**src/rtl/kd_pkg.sv**
```systemverilog
// kd_pkg: shared widths, helpers and FSM state encoding for the kd-tree backtrack engine.
// Latency: n/a (package only).
// Backpressure: n/a (package only).
package kd_pkg;

  localparam int KD_DIM_DEF        = 3;
  localparam int KD_DATA_RANGE_DEF = 255;

  // Bits per coordinate.
  function automatic int dim_size(input int data_range);
    return $clog2(data_range);
  endfunction

  // Bits for a whole packed point; axis k lives at [k*dim_size +: dim_size].
  function automatic int center_size(input int dim, input int data_range);
    return dim * $clog2(data_range);
  endfunction

  // Bits for a Manhattan distance. The largest sum is dim*data_range.
  function automatic int dist_size(input int dim, input int data_range);
    return $clog2(data_range * dim);
  endfunction

  // Bits for an axis index. Kept at least 1 so a 1-D tree still has a port.
  function automatic int axis_size(input int dim);
    return (dim > 1) ? $clog2(dim) : 1;
  endfunction

  // Axis values outside 0..dim-1 fall back to axis 0.
  function automatic int axis_sel(input int axis, input int dim);
    return (axis >= 0 && axis < dim) ? axis : 0;
  endfunction

  localparam logic [2:0] ST_IDLE  = 3'd0;
  localparam logic [2:0] ST_CALC  = 3'd1;
  localparam logic [2:0] ST_SEND1 = 3'd2;
  localparam logic [2:0] ST_WAIT1 = 3'd3;
  localparam logic [2:0] ST_PRUNE = 3'd4;
  localparam logic [2:0] ST_SEND2 = 3'd5;
  localparam logic [2:0] ST_WAIT2 = 3'd6;
  localparam logic [2:0] ST_REPLY = 3'd7;

endpackage

```
**src/rtl/kd_backtrack_node_if.sv**
```systemverilog
// kd_backtrack_node_if: bundles the parent query, child down/reply and parent reply channels.
// Latency: n/a (wires only).
// Backpressure: valid/ready on query, down, child and up channels.
// Ports: slave = engine side, master = parent/children side.
interface kd_backtrack_node_if #(
  parameter int DIM        = 3,
  parameter int DATA_RANGE = 255
) ();
  import kd_pkg::*;

  localparam int CW = center_size(DIM, DATA_RANGE);
  localparam int DW = dist_size(DIM, DATA_RANGE);
  localparam int AW = axis_size(DIM);

  logic          query_valid;
  logic          query_ready;
  logic [CW-1:0] query_point;
  logic [CW-1:0] node_center;
  logic [AW-1:0] axis;
  logic          has_left;
  logic          has_right;
  logic          down_valid;
  logic          down_ready;
  logic          down_sel;
  logic [CW-1:0] down_point;
  logic          child_valid;
  logic          child_ready;
  logic [CW-1:0] child_best;
  logic [DW-1:0] child_dist;
  logic          up_valid;
  logic          up_ready;
  logic [CW-1:0] up_best;
  logic [DW-1:0] up_dist;

  modport slave (
    input  query_valid, query_point, node_center, axis, has_left, has_right,
    output query_ready,
    output down_valid, down_sel, down_point,
    input  down_ready,
    input  child_valid, child_best, child_dist,
    output child_ready,
    output up_valid, up_best, up_dist,
    input  up_ready
  );

  modport master (
    output query_valid, query_point, node_center, axis, has_left, has_right,
    input  query_ready,
    input  down_valid, down_sel, down_point,
    output down_ready,
    output child_valid, child_best, child_dist,
    input  child_ready,
    input  up_valid, up_best, up_dist,
    output up_ready
  );

endinterface

```
**src/rtl/kd_manhattan_comb.sv**
```systemverilog
// kd_manhattan_comb: Manhattan distance between two points plus the distance along one axis.
// Latency: combinational.
// Backpressure: none.
// Ports: a_i/b_i packed points, axis_i split axis, dist_o full L1 distance, axis_dist_o |a_axis-b_axis|.
module kd_manhattan_comb
  import kd_pkg::*;
#(
  parameter int DIM        = 3,
  parameter int DATA_RANGE = 255,
  localparam int CW = center_size(DIM, DATA_RANGE),
  localparam int DW = dist_size(DIM, DATA_RANGE),
  localparam int AW = axis_size(DIM),
  localparam int DS = dim_size(DATA_RANGE)
) (
  input  logic [CW-1:0] a_i,
  input  logic [CW-1:0] b_i,
  input  logic [AW-1:0] axis_i,
  output logic [DW-1:0] dist_o,
  output logic [DW-1:0] axis_dist_o
);

  logic [DS-1:0] ak, bk, dk;
  logic [DW-1:0] sum;
  int            ax;

  always_comb begin
    sum = '0;
    ak  = '0;
    bk  = '0;
    dk  = '0;
    for (int k = 0; k < DIM; k++) begin
      ak  = a_i[k*DS +: DS];
      bk  = b_i[k*DS +: DS];
      dk  = (ak > bk) ? (ak - bk) : (bk - ak);
      sum = sum + DW'(dk);
    end
    dist_o = sum;
  end

  always_comb begin
    ax          = axis_sel(int'(axis_i), DIM);
    axis_dist_o = (a_i[ax*DS +: DS] > b_i[ax*DS +: DS]) ?
                  DW'(a_i[ax*DS +: DS] - b_i[ax*DS +: DS]) :
                  DW'(b_i[ax*DS +: DS] - a_i[ax*DS +: DS]);
  end

endmodule

```
**src/rtl/kd_backtrack_node.sv**
```systemverilog
// kd_backtrack_node: per-node kd-tree nearest-neighbour engine (descend near, maybe far, reply best).
// Latency: leaf replies in the 3rd cycle after query accept (CALC, PRUNE, REPLY); each child visit adds its round trip.
// Backpressure: valid/ready on every channel; valids and payloads hold until their transfer.
// Ports: clk, rst (async active-low), bus (kd_backtrack_node_if.slave).
// Optional: define KD_BT_STATS_EN to add saturating visit_count/prune_count outputs.
module kd_backtrack_node
  import kd_pkg::*;
#(
  parameter int DIM        = 3,
  parameter int DATA_RANGE = 255
) (
  input  logic                   clk,
  input  logic                   rst,
  kd_backtrack_node_if.slave     bus
`ifdef KD_BT_STATS_EN
  ,
  output logic [15:0]            visit_count,
  output logic [15:0]            prune_count
`endif
);

  localparam int CW = center_size(DIM, DATA_RANGE);
  localparam int DW = dist_size(DIM, DATA_RANGE);
  localparam int DS = dim_size(DATA_RANGE);

  logic [2:0]    state_q, state_d;
  logic [CW-1:0] qpt_q, qpt_d;
  logic [CW-1:0] best_q, best_d;
  logic [DW-1:0] best_dist_q, best_dist_d;
  logic          near_q, near_d;     // 1 = right child is the near side

  logic [DW-1:0] dist_w, axis_dist_w;
  logic [DS-1:0] q_ax, c_ax;
  int            ax;
  logic          near_right_w;
  logic          near_present_w;
  logic          far_present_w;
  logic          visit_far_w;

  kd_manhattan_comb #(.DIM(DIM), .DATA_RANGE(DATA_RANGE)) u_dist (
    .a_i         (qpt_q),
    .b_i         (bus.node_center),
    .axis_i      (bus.axis),
    .dist_o      (dist_w),
    .axis_dist_o (axis_dist_w)
  );

  always_comb begin
    ax             = axis_sel(int'(bus.axis), DIM);
    q_ax           = qpt_q[ax*DS +: DS];
    c_ax           = bus.node_center[ax*DS +: DS];
    // Ties on the split axis go right.
    near_right_w   = !(q_ax < c_ax);
    near_present_w = near_right_w ? bus.has_right : bus.has_left;
    // In PRUNE the near side is already registered.
    far_present_w  = near_q ? bus.has_left : bus.has_right;
    visit_far_w    = far_present_w && (best_dist_q > axis_dist_w);
  end

  always_comb begin
    state_d     = state_q;
    qpt_d       = qpt_q;
    best_d      = best_q;
    best_dist_d = best_dist_q;
    near_d      = near_q;
    case (state_q)
      ST_IDLE: begin
        if (bus.query_valid) begin
          qpt_d   = bus.query_point;
          state_d = ST_CALC;
        end
      end
      ST_CALC: begin
        best_d      = bus.node_center;
        best_dist_d = dist_w;
        near_d      = near_right_w;
        state_d     = near_present_w ? ST_SEND1 : ST_PRUNE;
      end
      ST_SEND1: if (bus.down_ready) state_d = ST_WAIT1;
      ST_WAIT1: begin
        if (bus.child_valid) begin
          if (bus.child_dist < best_dist_q) begin
            best_d      = bus.child_best;
            best_dist_d = bus.child_dist;
          end
          state_d = ST_PRUNE;
        end
      end
      ST_PRUNE: state_d = visit_far_w ? ST_SEND2 : ST_REPLY;
      ST_SEND2: if (bus.down_ready) state_d = ST_WAIT2;
      ST_WAIT2: begin
        if (bus.child_valid) begin
          if (bus.child_dist < best_dist_q) begin
            best_d      = bus.child_best;
            best_dist_d = bus.child_dist;
          end
          state_d = ST_REPLY;
        end
      end
      ST_REPLY: if (bus.up_ready) state_d = ST_IDLE;
      default:  state_d = ST_IDLE;
    endcase
  end

  always_ff @(posedge clk or negedge rst) begin
    if (!rst) begin
      state_q     <= ST_IDLE;
      qpt_q       <= '0;
      best_q      <= '0;
      best_dist_q <= '0;
      near_q      <= 1'b0;
    end else begin
      state_q     <= state_d;
      qpt_q       <= qpt_d;
      best_q      <= best_d;
      best_dist_q <= best_dist_d;
      near_q      <= near_d;
    end
  end

  assign bus.query_ready = (state_q == ST_IDLE);
  assign bus.down_valid  = (state_q == ST_SEND1) || (state_q == ST_SEND2);
  assign bus.down_sel    = (state_q == ST_SEND2) ? ~near_q : near_q;
  assign bus.down_point  = qpt_q;
  assign bus.child_ready = (state_q == ST_WAIT1) || (state_q == ST_WAIT2);
  assign bus.up_valid    = (state_q == ST_REPLY);
  assign bus.up_best     = best_q;
  assign bus.up_dist     = best_dist_q;

`ifdef KD_BT_STATS_EN
  logic [15:0] visit_q, prune_q;
  logic        down_xfer_w, prune_skip_w;

  assign down_xfer_w  = bus.down_valid && bus.down_ready;
  assign prune_skip_w = (state_q == ST_PRUNE) && far_present_w && !visit_far_w;

  always_ff @(posedge clk or negedge rst) begin
    if (!rst) begin
      visit_q <= '0;
      prune_q <= '0;
    end else begin
      if (down_xfer_w && (visit_q != 16'hFFFF)) visit_q <= visit_q + 16'd1;
      if (prune_skip_w && (prune_q != 16'hFFFF)) prune_q <= prune_q + 16'd1;
    end
  end

  assign visit_count = visit_q;
  assign prune_count = prune_q;
`endif

endmodule
```
**src/flat_wrapper.sv**
```systemverilog
// flat-port wrapper written by rule: the top's interface ports become plain ports
module kd_backtrack_node_flat import kd_pkg::*;
#(
  parameter int DIM        = 3,
  parameter int DATA_RANGE = 255
)
  (clk, rst, bus_query_valid, bus_query_point, bus_node_center, bus_axis, bus_has_left, bus_has_right, bus_query_ready, bus_down_valid, bus_down_sel, bus_down_point, bus_down_ready, bus_child_valid, bus_child_best, bus_child_dist, bus_child_ready, bus_up_valid, bus_up_best, bus_up_dist, bus_up_ready);
  kd_backtrack_node_if #(.DIM(DIM), .DATA_RANGE(DATA_RANGE)) bus_i ();
  input  logic clk;
  input  logic rst;
  input wire logic [$bits(bus_i.query_valid)-1:0] bus_query_valid;
  input wire logic [$bits(bus_i.query_point)-1:0] bus_query_point;
  input wire logic [$bits(bus_i.node_center)-1:0] bus_node_center;
  input wire logic [$bits(bus_i.axis)-1:0] bus_axis;
  input wire logic [$bits(bus_i.has_left)-1:0] bus_has_left;
  input wire logic [$bits(bus_i.has_right)-1:0] bus_has_right;
  output wire logic [$bits(bus_i.query_ready)-1:0] bus_query_ready;
  output wire logic [$bits(bus_i.down_valid)-1:0] bus_down_valid;
  output wire logic [$bits(bus_i.down_sel)-1:0] bus_down_sel;
  output wire logic [$bits(bus_i.down_point)-1:0] bus_down_point;
  input wire logic [$bits(bus_i.down_ready)-1:0] bus_down_ready;
  input wire logic [$bits(bus_i.child_valid)-1:0] bus_child_valid;
  input wire logic [$bits(bus_i.child_best)-1:0] bus_child_best;
  input wire logic [$bits(bus_i.child_dist)-1:0] bus_child_dist;
  output wire logic [$bits(bus_i.child_ready)-1:0] bus_child_ready;
  output wire logic [$bits(bus_i.up_valid)-1:0] bus_up_valid;
  output wire logic [$bits(bus_i.up_best)-1:0] bus_up_best;
  output wire logic [$bits(bus_i.up_dist)-1:0] bus_up_dist;
  input wire logic [$bits(bus_i.up_ready)-1:0] bus_up_ready;
  assign bus_i.query_valid = bus_query_valid;
  assign bus_i.query_point = bus_query_point;
  assign bus_i.node_center = bus_node_center;
  assign bus_i.axis = bus_axis;
  assign bus_i.has_left = bus_has_left;
  assign bus_i.has_right = bus_has_right;
  assign bus_query_ready = bus_i.query_ready;
  assign bus_down_valid = bus_i.down_valid;
  assign bus_down_sel = bus_i.down_sel;
  assign bus_down_point = bus_i.down_point;
  assign bus_i.down_ready = bus_down_ready;
  assign bus_i.child_valid = bus_child_valid;
  assign bus_i.child_best = bus_child_best;
  assign bus_i.child_dist = bus_child_dist;
  assign bus_child_ready = bus_i.child_ready;
  assign bus_up_valid = bus_i.up_valid;
  assign bus_up_best = bus_i.up_best;
  assign bus_up_dist = bus_i.up_dist;
  assign bus_i.up_ready = bus_up_ready;
  kd_backtrack_node #(.DIM(DIM), .DATA_RANGE(DATA_RANGE)) u_core (.clk(clk), .rst(rst), .bus(bus_i));
endmodule
```
**config.mk**
```make
export PLATFORM = asap7
export DESIGN_NAME = kd_backtrack_node_flat
export DESIGN_NICKNAME = d
export VERILOG_FILES = /design/src/rtl/kd_pkg.sv /design/src/rtl/kd_backtrack_node_if.sv /design/src/rtl/kd_manhattan_comb.sv /design/src/rtl/kd_backtrack_node.sv /design/src/flat_wrapper.sv
export SDC_FILE = /design/constraint.sdc
export NUM_CORES = 1
export LEC_CHECK = 0
export BUFFER_PORTS_ARGS = -buffer_cell BUFx2_ASAP7_75t_R
export CAP_MARGIN = 40
export CORE_ASPECT_RATIO = 0.8
export CORE_MARGIN = 1.5
export CORE_UTILIZATION = 62
export CORNER = BC
export CTS_CLUSTER_SIZE = 30
export DETAILED_ROUTE_END_ITERATION = 10
export GPL_TIMING_DRIVEN = 0
export PLACE_DENSITY = 0.94
export SYNTH_ARGS = -nofsm -noshare
export SYNTH_HDL_FRONTEND = slang
export SYNTH_SLANG_ARGS = --single-unit
```
**constraint.sdc**
```tcl
# times in ps, capacitances in fF
create_clock -name clk -period 1240 [get_ports clk]
set_input_delay 0 -clock clk [delete_from_list [all_inputs] [get_ports clk]]
set_output_delay 0 -clock clk [all_outputs]
set_load 0.5 [all_outputs]
```
## Word level (Yosys, flattened, before mapping)

Cells that the tools add are included.

| word-level totals | value |
|---|---|
| logic and storage cells | 74 |
| flip-flop bits (word level) | 62 |
| output and inout bits | 63 |
| input port bits | 92 |

| cells by class | value |
|---|---|
| $add $sub $neg | 10 |
| order comparisons | 8 |
| reductions and logical operators | 10 |
| shifts and indexed selects | 2 |
| multiplexer cells | 23 |
| eq/ne operators | 15 |
| bitwise operators | 1 |

Operator list:

| operator | count |
|---|---|
| $shiftx 24x32->8 | 2 |
| $mux 24 | 2 |
| $pmux 24 s2 | 1 |
| $sub 8x8->8 | 6 |
| $gt 8x8->1 | 4 |
| $mux 10 | 3 |
| $mux 8 | 3 |
| $pmux 3 s8 | 1 |
| $mux 3 | 7 |
| $pmux 10 s2 | 1 |
| $sub 8x8->9 | 2 |
| $eq 3x3->1 const B | 4 |
| $add 9x8->10 | 1 |
| $gt 10x10->1 | 1 |
| $lt 10x10->1 | 1 |
| $ne 2x2->1 const B | 5 |
| $add 8x8->9 | 1 |
| $lt 8x8->1 | 1 |
| $eq 3x2->1 const B | 2 |
| $ne 2x1->1 const B | 3 |
| $reduce_and 6->1 | 1 |
| $mux 2 | 2 |
| $eq 3x1->1 const B | 1 |
| $logic_not 3->1 | 1 |
| other kinds (10) | 13 |

## Logic depth before layout (Yosys ltp)

Gate-level depths: netlist of the first run.

| depth | value |
|---|---|
| word-level depth | 9 |
| gate-level depth with buffers | 21 |
| depth with buffers taken out | 20 |

## By module

From an unflattened synthesis of the first run, not the netlist that was laid out.

| second synthesis, totals | value |
|---|---|
| cell total of the unflattened synthesis | 940 |
| area, all modules | 111.872 sq um |

Modules (own cells, without submodules):

| module | instances | cells an instance | sequential area each (sq um) | area an instance (sq um) |
|---|---|---|---|---|
| kd_backtrack_node | 1 | 504 | 23.503 | 64.910 |
| kd_manhattan_comb | 1 | 436 | 0.000 | 46.962 |

## Least setup slack after synthesis of the first run

OpenSTA, ideal clock, no wires.

| timing | value |
|---|---|
| kind | reg-to-reg |
| start point | reg u_core.qpt_q[0], in the netlist u_core.bus.down_point[0] |
| end point | reg u_core.best_dist_q[7], in the netlist u_core.bus.up_dist[7] |
| data arrival time | 525.3 ps |
| library setup time | 14.7 ps |
| required time | 1,225.3 ps |
| stages on the path, launching flop included | 21 |
| period minus slack after synthesis | 539.9 ps |
| buffers on the path | 1 |
| path slack | 700.1 ps |
| cell sequence | DFFASRHQNx1 -> AND2x2 -> FAx1 -> INVx1 -> MAJx2 -> AO221x1 -> AO221x1 -> NAND2x1 -> BUFx2 -> NOR2x1 -> AO21x1 -> XOR2x2 -> FAx1 -> OR2x2 -> AO32x1 -> NAND2x1 -> MAJx2 -> MAJx2 -> FAx1 -> NAND2x1 -> OA21x2 |

| on the way | value |
|---|---|
| word-level cells in the longest chain between the ends | 5 |
| elaborated cells on any way between the ends | 7 |
| those cells by class | add/sub: 4; order compare: 1; mux: 2 |

Ends and longest elaborated chain:

| item | line | RTL |
|---|---|---|
| start: declaration | kd_backtrack_node.sv:27 | `logic [CW-1:0] qpt_q, qpt_d;` |
| start signal: assignment | kd_backtrack_node.sv:114 | `qpt_q <= qpt_d;` |
| $sub 8x8->8 / $gt 8x8->1 (equally long branches) | kd_manhattan_comb.sv:34 | `dk = (ak > bk) ? (ak - bk) : (bk - ak);` |
| $mux 8 * | kd_manhattan_comb.sv:34 |  |
| $add 8x8->9 * | kd_manhattan_comb.sv:35 | `sum = sum + DW'(dk);` |
| $add 9x8->10 * | kd_manhattan_comb.sv:35 |  |
| $pmux 10 s2 * | kd_backtrack_node.sv:66 | `case (state_q)` |
| end signal: assignment | kd_backtrack_node.sv:116 | `best_dist_q <= best_dist_d;` |
| end: declaration | kd_backtrack_node.sv:29 | `logic [DW-1:0] best_dist_q, best_dist_d;` |

Mark *: on every way between the ends. The rest lies on a longest branch, timed or not.
A chain may end at the register's enable or synchronous reset.

## Final worst setup path of the first run

Ends and elaborated chain as after synthesis.

==> metrics.md, run 1 <==
| Metric | Value |
|---|---|
| Top-area cell type share of the netlist area | `0.222` |
| Min-Delay Startpoint | `bus_node_center[19]` |
| First-pass GRT wire length | `5.23 mm` |
| FF-to-FF End | `u_core.bus.up_dist[7]` |
| Worst R2R Start | `u_core.bus.down_point[0]` |
| RePlAce Congestion | `0.594` |
| Total CTS buffers | `9` |
| Leakage | `0.0847 uW` |
| Via count | `10902` |
| Fmax | `1.65 GHz` |
| Sw frac | `0.447` |
| DRC viols | `0` |
| Final Critical Period | `605 ps` |
| Core Box Area | `165 sq um` |
| Syn Area/Cell | `0.123 sq um` |
| Die Wd | `17.6 um` |
| Setup crit end kind | `flip-flop` |
| Arrival @ worst endpoint | `641 ps` |
| Antenna cells | `0` |
| Worst IR Drop VDD | `6.36 mV` |
| Router iterations before antenna repair | `4` |
| Synthesis Warnings | `1` |
| Flops & latches, synth | `62` |
| Worst Max-Slew Pin Slew | `121 ps` |
| Switching Power | `642 uW` |
| Flop pwr share | `0.128` |
| Clk_skew | `3.74 ps` |
| Post-DRT Antenna Nets | `0` |
| Seq/Total Area, Yosys | `0.222` |
| Depth of the CTS H-tree | `3` |
| # fillers | `585` |
| Post-synth top area cell | `DFFASRHQNx1` |
| Pwr per Cell Area | `10300 nW/um^2` |
| Critical path required time | `1275 ps` |
| All-Layer GR Usage | `0.161` |
| Layout area overhead | `32.6%` |
| Share of layout cells above drive strength 1 | `0.546` |
| Setup Viol. Count Final | `0` |
| Yosys cell types | `46` |
| Top-Level Pins | `155` |
| CTS max path bufs | `2` |
| Worst-path fanout max | `10` |
| Startpoint Class | `flip-flop` |
| Final Cycle Share | `0.488` |
| Async S/R FF share, synth | `1.00` |
| Final #Nets | `1415` |
| Setup CP Type | `flip-flop to flip-flop` |
| FF-to-FF path depth | `20` |
| M3 wire len | `1.74 mm` |
| Die ar. | `258 sq um` |
| Core Rows | `42` |
| Root buffer cell | `BUFx4` |
| Mapped Area | `106 sq um` |
| Top-count cell post-synth | `INVx1` |
| WHS Path Cells | `5` |
| DR WL M4 | `556 um` |
| Clock insertion delay at the later pin of the skew report | `49 ps` |
| FF-to-FF setup slack | `635 ps` |
| Die Y | `14.7 um` |
| Logic pwr share | `0.834` |
| DR WL/cell | `2.49 um` |
| TritonCTS clock tree | `done` |
| Cells after synthesis | `861` |
| IO Port Bufs | `140` |
| Largest cells by area after synthesis | `DFFASRHQNx1, MAJx2, AO21x1, XOR2x2, XNOR2x2` |
| Postcts setup bufs | `0` |
| Post-cts sizing count | `0` |
| Fin util | `0.848` |
| Wire length on M2 | `949 um` |
| Pin count of the biggest net entering global routing | `34` |
| Int Pwr | `795 uW` |
| Slew headroom | `0.621` |
| Clock Power Share | `0.039` |
| Post-synth top flop | `DFFASRHQNx1` |
| RSZ-0062 raised after global routing | `false` |
| WL final | `3.47 mm` |
| Min-Delay Endpoint | `u_core.bus.up_best[19]` |
| Worst hold path type | `primary input to flip-flop` |
| Hold Vio Cnt, Final | `0` |
| Post-synth top cells | `INVx1, AO21x1, DFFASRHQNx1, BUFx2, MAJx2` |
| Worst Setup SP | `u_core.bus.down_point[0]` |
| Number of global-route vias before repair | `9971` |
| Clock Sinks | `62` |
| Starting density of the core | `0.639` |
| DP Wirelength | `2.16 mm` |
| Post-DR vias/cell | `7.80` |
| Post-Route Setup TNS | `0 ps` |
| Status | `finished clean` |
| Max-cap violations | `0` |
| Drt initial violations | `317` |
| Clk pin slew, worst setup/hold paths | `20 ps` |
| Count of pins over their slew limit | `0` |
| Grt total ovfl | `0` |
[cells by family after synthesis]
group | synth area share
xor+xnor | 0.111
simple gates | 0.213
other cells | 0.000414
flops | 0.222
compound gates | 0.262
buf+inv | 0.0938
fa+ha+maj | 0.0973
[worst max-delay path by stage]
stage | depth (start not counted) | to | slack, ps
finish | 20 | u_core.bus.up_dist[7] | 635
global route | 20 | u_core.bus.up_dist[7] | 626
CTS | 20 | u_core.bus.up_dist[7] | 650
detailed placement | 20 | u_core.bus.up_dist[7] | 655
global placement | 20 | u_core.bus.up_dist[7] | 663
floorplan | 20 | u_core.bus.up_dist[7] | 700
[power by group through the flow]
| stage | sequential, uW | clock, uW | combinational, uW |
|---|---|---|---|
| 2_1_floorplan | 175 | 0 | 964 |
| 3_3_place_gp | 181 | 0 | 1090 |
| 3_5_place_dp | 182 | 0 | 1110 |
| 4_1_cts | 180 | 54.4 | 1170 |
| 5_1_grt | 185 | 57.9 | 1230 |
| 6_report | 183 | 55.8 | 1200 |
[area by class of cell]
| cell class | count | area (sq um) | share of cell area |
|---|---|---|---|
| multi-input combinational | 626 | 72.2 | 0.515 |
| timing repair buffer | 375 | 27.6 | 0.197 |
| sequential | 62 | 23.5 | 0.168 |
| buffer | 67 | 5.28 | 0.0377 |
| inverter | 105 | 4.64 | 0.0331 |
| tie | 62 | 2.71 | 0.0194 |
| tap | 84 | 2.45 | 0.0175 |
| clock buffer | 10 | 0.991 | 0.00708 |
| clock inverter | 6 | 0.744 | 0.00531 |
[routing by layer]
layer / vias up / track usage
M7: - / 0
M5: 4 / 0.0653
M2: 5618 / 0.326
M3: 1325 / 0.340
M6: 0 / 0
M4: 216 / 0.0517
M1: 3739 / -
[flip-flops by register name, indices dropped and copies added (netlist names)]
| signal | cells |
|---|---|
| u_core.bus.down_point | 24 |
| u_core.bus.up_best | 24 |
| u_core.bus.up_dist | 10 |
| u_core.state_q | 3 |
| u_core.near_q | 1 |
[critical path, stage by stage, from the launching register on]
cell         delay (ps)
DFFASRHQNx1          63
AND2x2               29
FAx1                 20
INVx1                13
MAJx2                24
AO221x1              28
AO221x1              36
NAND2x1              20
BUFx2                29
NOR2x1               14
AO21x1               19
XOR2x2               27
FAx1                 87
OR2x2                31
AO32x1               19
NAND2x1               8
MAJx2                20
MAJx2                21
FAx1                 42
NAND2x1              16
OA21x2               17
[layout by cell type, fill, tap and decap left out, types with 32 or more instances in the layout]
| master | n |
|---|---|
| BUFx2 | 433 |
| OR2x2 | 46 |
| AO21x1 | 78 |
| AOI21x1 | 32 |
| INVx1 | 104 |
| XNOR2x2 | 33 |
| DFFASRHQNx1 | 62 |
| NOR2x1 | 52 |
| TIEHIx1 | 62 |
| MAJx2 | 55 |
| XOR2x2 | 37 |
| NAND2x1 | 42 |
[stage by stage]
| step | cells | setup slack, ps | power, uW | cell area [sq um] | hold WS, ps |
|---|---|---|---|---|---|
| after global placement | 1146 | 663 | 1270 | 121 | 14.7 |
| after CTS | 1396 | 650 | 1400 | 140 | -1.40 |
| after detailed placement | 1147 | 655 | 1290 | 121 | 14.8 |
| after floorplan | 922 | 700 | 1140 | 108 | -16.9 |
| final | 1397 | 635 | 1440 | 140 | 1.37 |
| after global routing | 1397 | 626 | 1470 | 140 | 0.106 |
[repair_timing]
item | 4_1_cts | 5_1_grt
hold buffers | 233 | 1
hold endpoints to repair | 89 | 1
endpoints found under the setup margin | 0 | 0
Power figures use the tool's default switching activity.
==> run 2: changes to the inputs <==
--- a/config.mk
+++ b/config.mk
@@ -9,12 +9,12 @@
 export CAP_MARGIN = 40
 export CORE_ASPECT_RATIO = 0.8
 export CORE_MARGIN = 1.5
-export CORE_UTILIZATION = 62
+export CORE_UTILIZATION = 58
 export CORNER = BC
 export CTS_CLUSTER_SIZE = 30
 export DETAILED_ROUTE_END_ITERATION = 10
 export GPL_TIMING_DRIVEN = 0
-export PLACE_DENSITY = 0.94
+export PLACE_DENSITY = 0.89
 export SYNTH_ARGS = -nofsm -noshare
 export SYNTH_HDL_FRONTEND = slang
 export SYNTH_SLANG_ARGS = --single-unit
==> constraint.sdc (replaced) <==
# times in ps, capacitances in fF
create_clock -name clk -period 600 [get_ports clk]
set_input_delay 0 -clock clk [delete_from_list [all_inputs] [get_ports clk]]
set_output_delay 0 -clock clk [all_outputs]
set_load 0.5 [all_outputs]
==> metrics.md, run 2 (same netlist as run 1, synthesis figures left out) <==
| Metric | Value |
|---|---|
| # fillers | `778` |
| Arrival @ worst endpoint | `608 ps` |
| CP max-delay cell | `DFFASRHQNx1` |
| Crit path cell chain | `AND2x2, FAx1, INVx1, MAJx2, AO221x1, AO221x1, NAND2x1, BUFx2, AO21x1, XOR2x2, FAx1, INVx1, FAx1, MAJx2, MAJx2, NAND2x1, MAJx2, MAJx2, FAx1, NAND2x1, OA21x2` |
| Drt initial violations | `317` |
| CP most frequent cell | `MAJx2` |
| Setup Viol. Count Final | `0` |
| M3 Use GR | `0.288` |
| DP Wirelength | `2.11 mm` |
| GR Util M4 | `0.0475` |
| Clock Sinks | `62` |
| Pwr per Cell Area | `21400 nW/um^2` |
| DRC viols | `0` |
| Final Critical Period | `572 ps` |
| Depth of the CTS H-tree | `3` |
| M2 Resource Use GR | `0.284` |
| Count of pins over their slew limit | `0` |
| Die Wd | `18.1 um` |
| CTS max path bufs | `2` |
| Grt total ovfl | `0` |
| Post-DRT Antenna Nets | `0` |
| WL final | `3.13 mm` |
| Worst R2R Start | `u_core.bus.down_point[0]` |
| RSZ-0062 raised after global routing | `false` |
| Post-Route Setup TNS | `0 ps` |
| Worst Max-Slew Pin Slew | `96.1 ps` |
| Most frequent cells in the layout | `BUFx2, INVx1, AO21x1, DFFASRHQNx1, TIEHIx1` |
| Clock Power Share | `0.041` |
| Fmax | `1.75 GHz` |
| Logic pwr share | `0.835` |
| Pin count of the biggest net entering global routing | `38` |
| Layout area overhead | `33.7%` |
| Worst-path fanout max | `10` |
| Min-Delay Endpoint | `u_core.state_q[1]` |
| Clk_skew | `2.84 ps` |
| Core Box Area | `179 sq um` |
| DR WL/cell | `2.22 um` |
| Post-cts sizing count | `0` |
| Total CTS buffers | `9` |
| Core Rows | `44` |
| Die ar. | `273 sq um` |
| Worst IR Drop VDD | `16.2 mV` |
| Worst Setup SP | `u_core.bus.down_point[0]` |
| Sequential Area | `23.5 sq um` |
| Clk pin slew, worst setup/hold paths | `18 ps` |
| Worst hold path type | `primary input to flip-flop` |
| FF-to-FF path depth | `21` |
| Final hold slack | `1.33 ps` |
| Min-Delay Startpoint | `bus_down_ready` |
| Slew headroom | `0.700` |
| Top-Level Pins | `155` |
| Post-DR vias/cell | `7.35` |
| All-Layer GR Usage | `0.137` |
| Clock insertion delay at the later pin of the skew report | `50 ps` |
| Flop pwr share | `0.124` |
| Critical path buffer and inverter count | `3` |
| Busiest grt layer | `M3` |
| IO Port Bufs | `140` |
| Root buffer cell | `BUFx4` |
| Critical path required time | `636 ps` |
| Router iterations before antenna repair | `4` |
| Via count | `10380` |
| Final #Nets | `1426` |
| RePlAce Congestion | `0.587` |
| CP delay by family, top | `adder cells` |
| Setup crit end kind | `flip-flop` |
| Starting density of the core | `0.590` |
| Most common cell after layout, fill and taps aside | `BUFx2` |
| Hold Vio Cnt, Final | `0` |
| Status | `finished clean` |
| Leakage | `0.0855 uW` |
| Area of the multi-input gates | `72.2 sq um` |
| Final Cycle Share | `0.953` |
| WHS Path Cells | `5` |
| Setup CP Type | `flip-flop to flip-flop` |
| FF-to-FF End | `u_core.bus.up_dist[7]` |
| Share of layout cells above drive strength 1 | `0.550` |
| Int Pwr | `1710 uW` |
| Switching Power | `1310 uW` |
| TritonCTS clock tree | `done` |
| Critical Path Stages | `21` |
| Antenna cells | `0` |
| Die Y | `15.1 um` |
| Startpoint Class | `flip-flop` |
| Number of global-route vias before repair | `9523` |
| First-pass GRT wire length | `4.80 mm` |
| Max-cap violations | `0` |
| Crit path largest cell delay | `63 ps` |
| Sw frac | `0.434` |
| FF-to-FF setup slack | `28 ps` |
-- run 2: cell count changes in the layout (fill, tap and decap cells not counted), sizes merged --
| cell | previous run | this run |
|---|---|---|
| INV | 110 | 109 |
| BUF | 452 | 464 |
-- run 2: power groups by stage --
stage | registers (uW) | clock network (uW) | logic [uW]
2_1_floorplan | 361 | 0 | 1990
3_3_place_gp | 374 | 0 | 2250
3_5_place_dp | 375 | 0 | 2280
4_1_cts | 371 | 124 | 2420
5_1_grt | 378 | 130 | 2610
6_report | 375 | 125 | 2520
-- run 2: worst max path at each step --
stage / slack (ps) / end
6_report: 28 / u_core.bus.up_dist[7]
4_1_cts: 17 / u_core.bus.up_dist[7]
2_1_floorplan: 60 / u_core.bus.up_dist[7]
5_1_grt: 14 / u_core.bus.up_dist[7]
3_3_place_gp: 25 / u_core.bus.up_dist[7]
3_5_place_dp: 21 / u_core.bus.up_dist[7]
-- run 2: worst reg2reg max path: cells and delay by family, from the launching register on --
family | cells | stage delay [ps]
fa+ha+maj | 9 | 245
flops | 1 | 63
compound gates | 4 | 96
buf+inv | 3 | 56
simple gates | 4 | 73
xor+xnor | 1 | 27
-- run 2: layer usage --
layer  wire, um  vias up
M5          137        2
M1            -     3760
M3         1580      973
M6            0        0
M2          962     5507
M4          448      138
M7            0        -
-- run 2: final cells by class --
cell class / count / share of cell area
multi-input combinational: 626 / 0.511
tap: 88 / 0.0182
clock buffer: 11 / 0.00867
tie: 62 / 0.0192
timing repair buffer: 386 / 0.201
sequential: 62 / 0.166
buffer: 67 / 0.0374
inverter: 105 / 0.0328
clock inverter: 5 / 0.00485
-- run 2: per-stage QoR --
| stage | power, uW | setup slack [ps] | area (sq um) | cells | util |
|---|---|---|---|---|---|
| 2_1_floorplan | 2350 | 60.1 | 108 | 922 | - |
| 3_3_place_gp | 2620 | 24.5 | 121 | 1150 | 0.677 |
| 3_5_place_dp | 2660 | 20.9 | 121 | 1151 | 0.679 |
| 4_1_cts | 2910 | 17.1 | 140 | 1401 | 0.785 |
| 5_1_grt | 3110 | 14.5 | 141 | 1412 | 0.789 |
| 6_report | 3020 | 28.1 | 141 | 1412 | 0.789 |
-- run 2: repair_timing --
action                     4_1_cts  5_1_grt
hold endpoints to repair        86        7
setup buffers                    0        4
setup endpoints to repair        0        2
hold buffers                   234        7
==> run 3: changes to the inputs <==
--- a/config.mk
+++ b/config.mk
@@ -5,11 +5,14 @@
 export SDC_FILE = /design/constraint.sdc
 export NUM_CORES = 1
 export LEC_CHECK = 0
+export ABC_AREA = 1
 export BUFFER_PORTS_ARGS = -buffer_cell BUFx2_ASAP7_75t_R
 export CAP_MARGIN = 40
+export CELL_PAD_IN_SITES_DETAIL_PLACEMENT = 0
+export CELL_PAD_IN_SITES_GLOBAL_PLACEMENT = 1
 export CORE_ASPECT_RATIO = 0.8
 export CORE_MARGIN = 1.5
-export CORE_UTILIZATION = 58
+export CORE_UTILIZATION = 45
 export CORNER = BC
 export CTS_CLUSTER_SIZE = 30
 export DETAILED_ROUTE_END_ITERATION = 10
==> metrics.md, run 3 <==
| Metric | Value |
|---|---|
| Max-cap violations | `0` |
| Flop pwr share | `0.135` |
| Post-Route Setup TNS | `0 ps` |
| Final Cycle Share | `0.866` |
| Mapped Area | `111 sq um` |
| Post-synth top area cell | `DFFASRHQNx1` |
| Logic pwr share | `0.811` |
| Via count | `10263` |
| First-pass GRT wire length | `4.88 mm` |
| Status | `finished clean` |
| # fillers | `1350` |
| Int Pwr | `1310 uW` |
| Die ar. | `351 sq um` |
| Sw frac | `0.503` |
| Top-Level Pins | `155` |
| WL final | `3.16 mm` |
| Final instance area | `146 sq um` |
| Fmax | `1.92 GHz` |
| Clk pin slew, worst setup/hold paths | `17 ps` |
| Largest cells by area after synthesis | `DFFASRHQNx1, NAND2x1, INVx1, NOR2x1, AO21x1` |
| Clk_skew | `3.33 ps` |
| DR WL/cell | `2.09 um` |
| Starting density of the core | `0.461` |
| DP Wirelength | `2.55 mm` |
| Top-area cell type share of the netlist area | `0.212` |
| Min-Delay Endpoint | `u_core.bus.up_dist[1]` |
| Final #Nets | `1510` |
| Seq/Total Area, Yosys | `0.212` |
| Total CTS buffers | `9` |
| FF-to-FF path depth | `22` |
| Final Critical Period | `520 ps` |
| Die Y | `17.0 um` |
| Clock Sinks | `62` |
| Setup CP Type | `flip-flop to flip-flop` |
| Router iterations before antenna repair | `4` |
| Critical path buffer and inverter count | `3` |
| IO Port Bufs | `152` |
| Die Wd | `20.6 um` |
| Post-Place Cell Area | `128 sq um` |
| Number of global-route vias before repair | `9326` |
| Most common cell after layout, fill and taps aside | `BUFx2` |
| CTS max path bufs | `2` |
| FF-to-FF End | `u_core.bus.up_dist[8]` |
| Root buffer cell | `BUFx4` |
| Pin count of the biggest net entering global routing | `40` |
| CP most frequent cell | `AO21x1` |
| Core Rows | `51` |
| All-Layer GR Usage | `0.109` |
| Setup Viol. Count Final | `0` |
| FF-to-FF setup slack | `80 ps` |
| Count of pins over their slew limit | `0` |
| Crit path cell chain | `INVx1, NAND2x1, NAND2x1, NOR2x1, AO21x1, AO21x1, AO21x1, NAND2x1, INVx1, NOR2x1, AO21x1, FAx1, NOR2x1, FAx1, INVx1, AO21x1, AOI21x1, OAI21x1, FAx1, OA21x2, AO22x1, OA21x2` |
| RePlAce Congestion | `0.622` |
| Leakage | `0.0823 uW` |
| Post-DR vias/cell | `6.80` |
| Critical path required time | `636 ps` |
| Post-synth top flop | `DFFASRHQNx1` |
| Pwr per Cell Area | `18100 nW/um^2` |
| Grt total ovfl | `0` |
| Syn Area/Cell | `0.115 sq um` |
| Drt initial violations | `129` |
| Post-DRT Antenna Nets | `0` |
| Worst-path fanout max | `7` |
| Worst Max-Slew Pin Slew | `104 ps` |
| Worst Setup SP | `u_core.bus.down_point[19]` |
| Crit path largest cell delay | `53 ps` |
| Yosys cell types | `38` |
| Hold Vio Cnt, Final | `0` |
| Async S/R FF share, synth | `1.00` |
| Switching Power | `1320 uW` |
| Cells after synthesis | `965` |
| Share of layout cells above drive strength 1 | `0.391` |
| Setup crit end kind | `flip-flop` |
| Top-count cell post-synth | `INVx1` |
| Arrival @ worst endpoint | `556 ps` |
| DRC viols | `0` |
| Final hold slack | `3.30 ps` |
| Worst IR Drop VDD | `7.68 mV` |
| Clock insertion delay at the later pin of the skew report | `48 ps` |
| Depth of the CTS H-tree | `3` |
| Synthesis Warnings | `1` |
| Most frequent cells in the layout | `BUFx2, INVx1, NAND2x1, NOR2x1, AO21x1` |
| Antenna cells | `0` |
| Slew headroom | `0.675` |
| Flops & latches, synth | `62` |
| Worst R2R Start | `u_core.bus.down_point[19]` |
| Core Box Area | `241 sq um` |
| TritonCTS clock tree | `done` |
| CP delay by family, top | `compound AO/OA/AOI/OAI gates` |
| Startpoint Class | `flip-flop` |
| Post-synth top cells | `INVx1, NAND2x1, NOR2x1, AO21x1, DFFASRHQNx1` |
| RSZ-0062 raised after global routing | `false` |
| Worst hold path type | `primary input to flip-flop` |
| CP max-delay cell | `DFFASRHQNx1` |
| Layout area overhead | `31.1%` |
| WHS Path Cells | `4` |
| Min-Delay Startpoint | `bus_child_valid` |
| Clock Power Share | `0.054` |
==> run 3: what timing repair did <==
action                    in CTS  in global routing
setup buffers                  0                  0
hold endpoints to repair      84                  0
resized for setup              0                  0
hold buffers                 213                  0
==> run 3: worst max-delay path by stage <==
stage,end,slack (ps),cells past startpoint
6_report,u_core.bus.up_dist[8],80,22
5_1_grt,u_core.bus.up_dist[8],58,22
4_1_cts,u_core.bus.up_dist[8],83,22
3_5_place_dp,u_core.bus.up_dist[8],86,22
3_3_place_gp,u_core.bus.up_dist[8],90,22
2_1_floorplan,u_core.bus.up_dist[8],119,23
==> run 3: through the flow <==
| step | cells | util | setup slack [ps] | total power, uW |
|---|---|---|---|---|
| after floorplan | 1026 | - | 119 | 2090 |
| after global placement | 1280 | 0.530 | 90.4 | 2360 |
| after detailed placement | 1281 | 0.532 | 86.1 | 2380 |
| after CTS | 1510 | 0.604 | 83.4 | 2620 |
| after global routing | 1510 | 0.604 | 58.3 | 2730 |
| final | 1510 | 0.604 | 80.2 | 2630 |
==> run 3: cells by family (layout without fill, tap and decap cells) <==
logic type      Yosys count  count (layout)  synth area share
simple gates            349             349             0.311
xor+xnor                 50              50            0.0724
fa+ha+maj                22              22            0.0359
compound gates          254             254             0.266
buf+inv                 227             609             0.103
other cells               1              62          0.000394
flops                    62              62             0.212
==> run 3: worst reg2reg max path: cells and delay by family, from the launching register on <==
kind	cells	stage delay (ps)
fa+ha+maj	3	98
buf+inv	3	62
flops	1	53
compound gates	10	180
simple gates	6	115
==> run 3: metal layers <==
layer	vias up	global-route usage	routed length, um
M1	3913	-	-
M2	5493	0.273	1250
M3	776	0.207	1410
M4	81	0.0308	412
M5	0	0.0188	89
M6	0	0	0
M7	-	0	0
==> run 3: final cells by class <==
type                    instances  area (sq um)  area share
multi-input cells             675          76.0       0.522
repair buffers                366          26.9       0.185
flip-flops and latches         62          23.5       0.161
inverters                     199          8.84      0.0607
well taps                     102          2.97      0.0204
tie cells                      62          2.71      0.0186
plain buffers                  28          2.64      0.0181
clock buffers                  13          1.69      0.0116
clock inverters                 3         0.277     0.00190
==> run 3: power by group through the flow <==
stage          Clock, uW  Sequential (uW)  Combinational, uW
5_1_grt              146              360               2220
3_5_place_dp           0              359               2030
4_1_cts              142              354               2130
3_3_place_gp           0              358               2000
6_report             141              355               2130
2_1_floorplan          0              344               1740
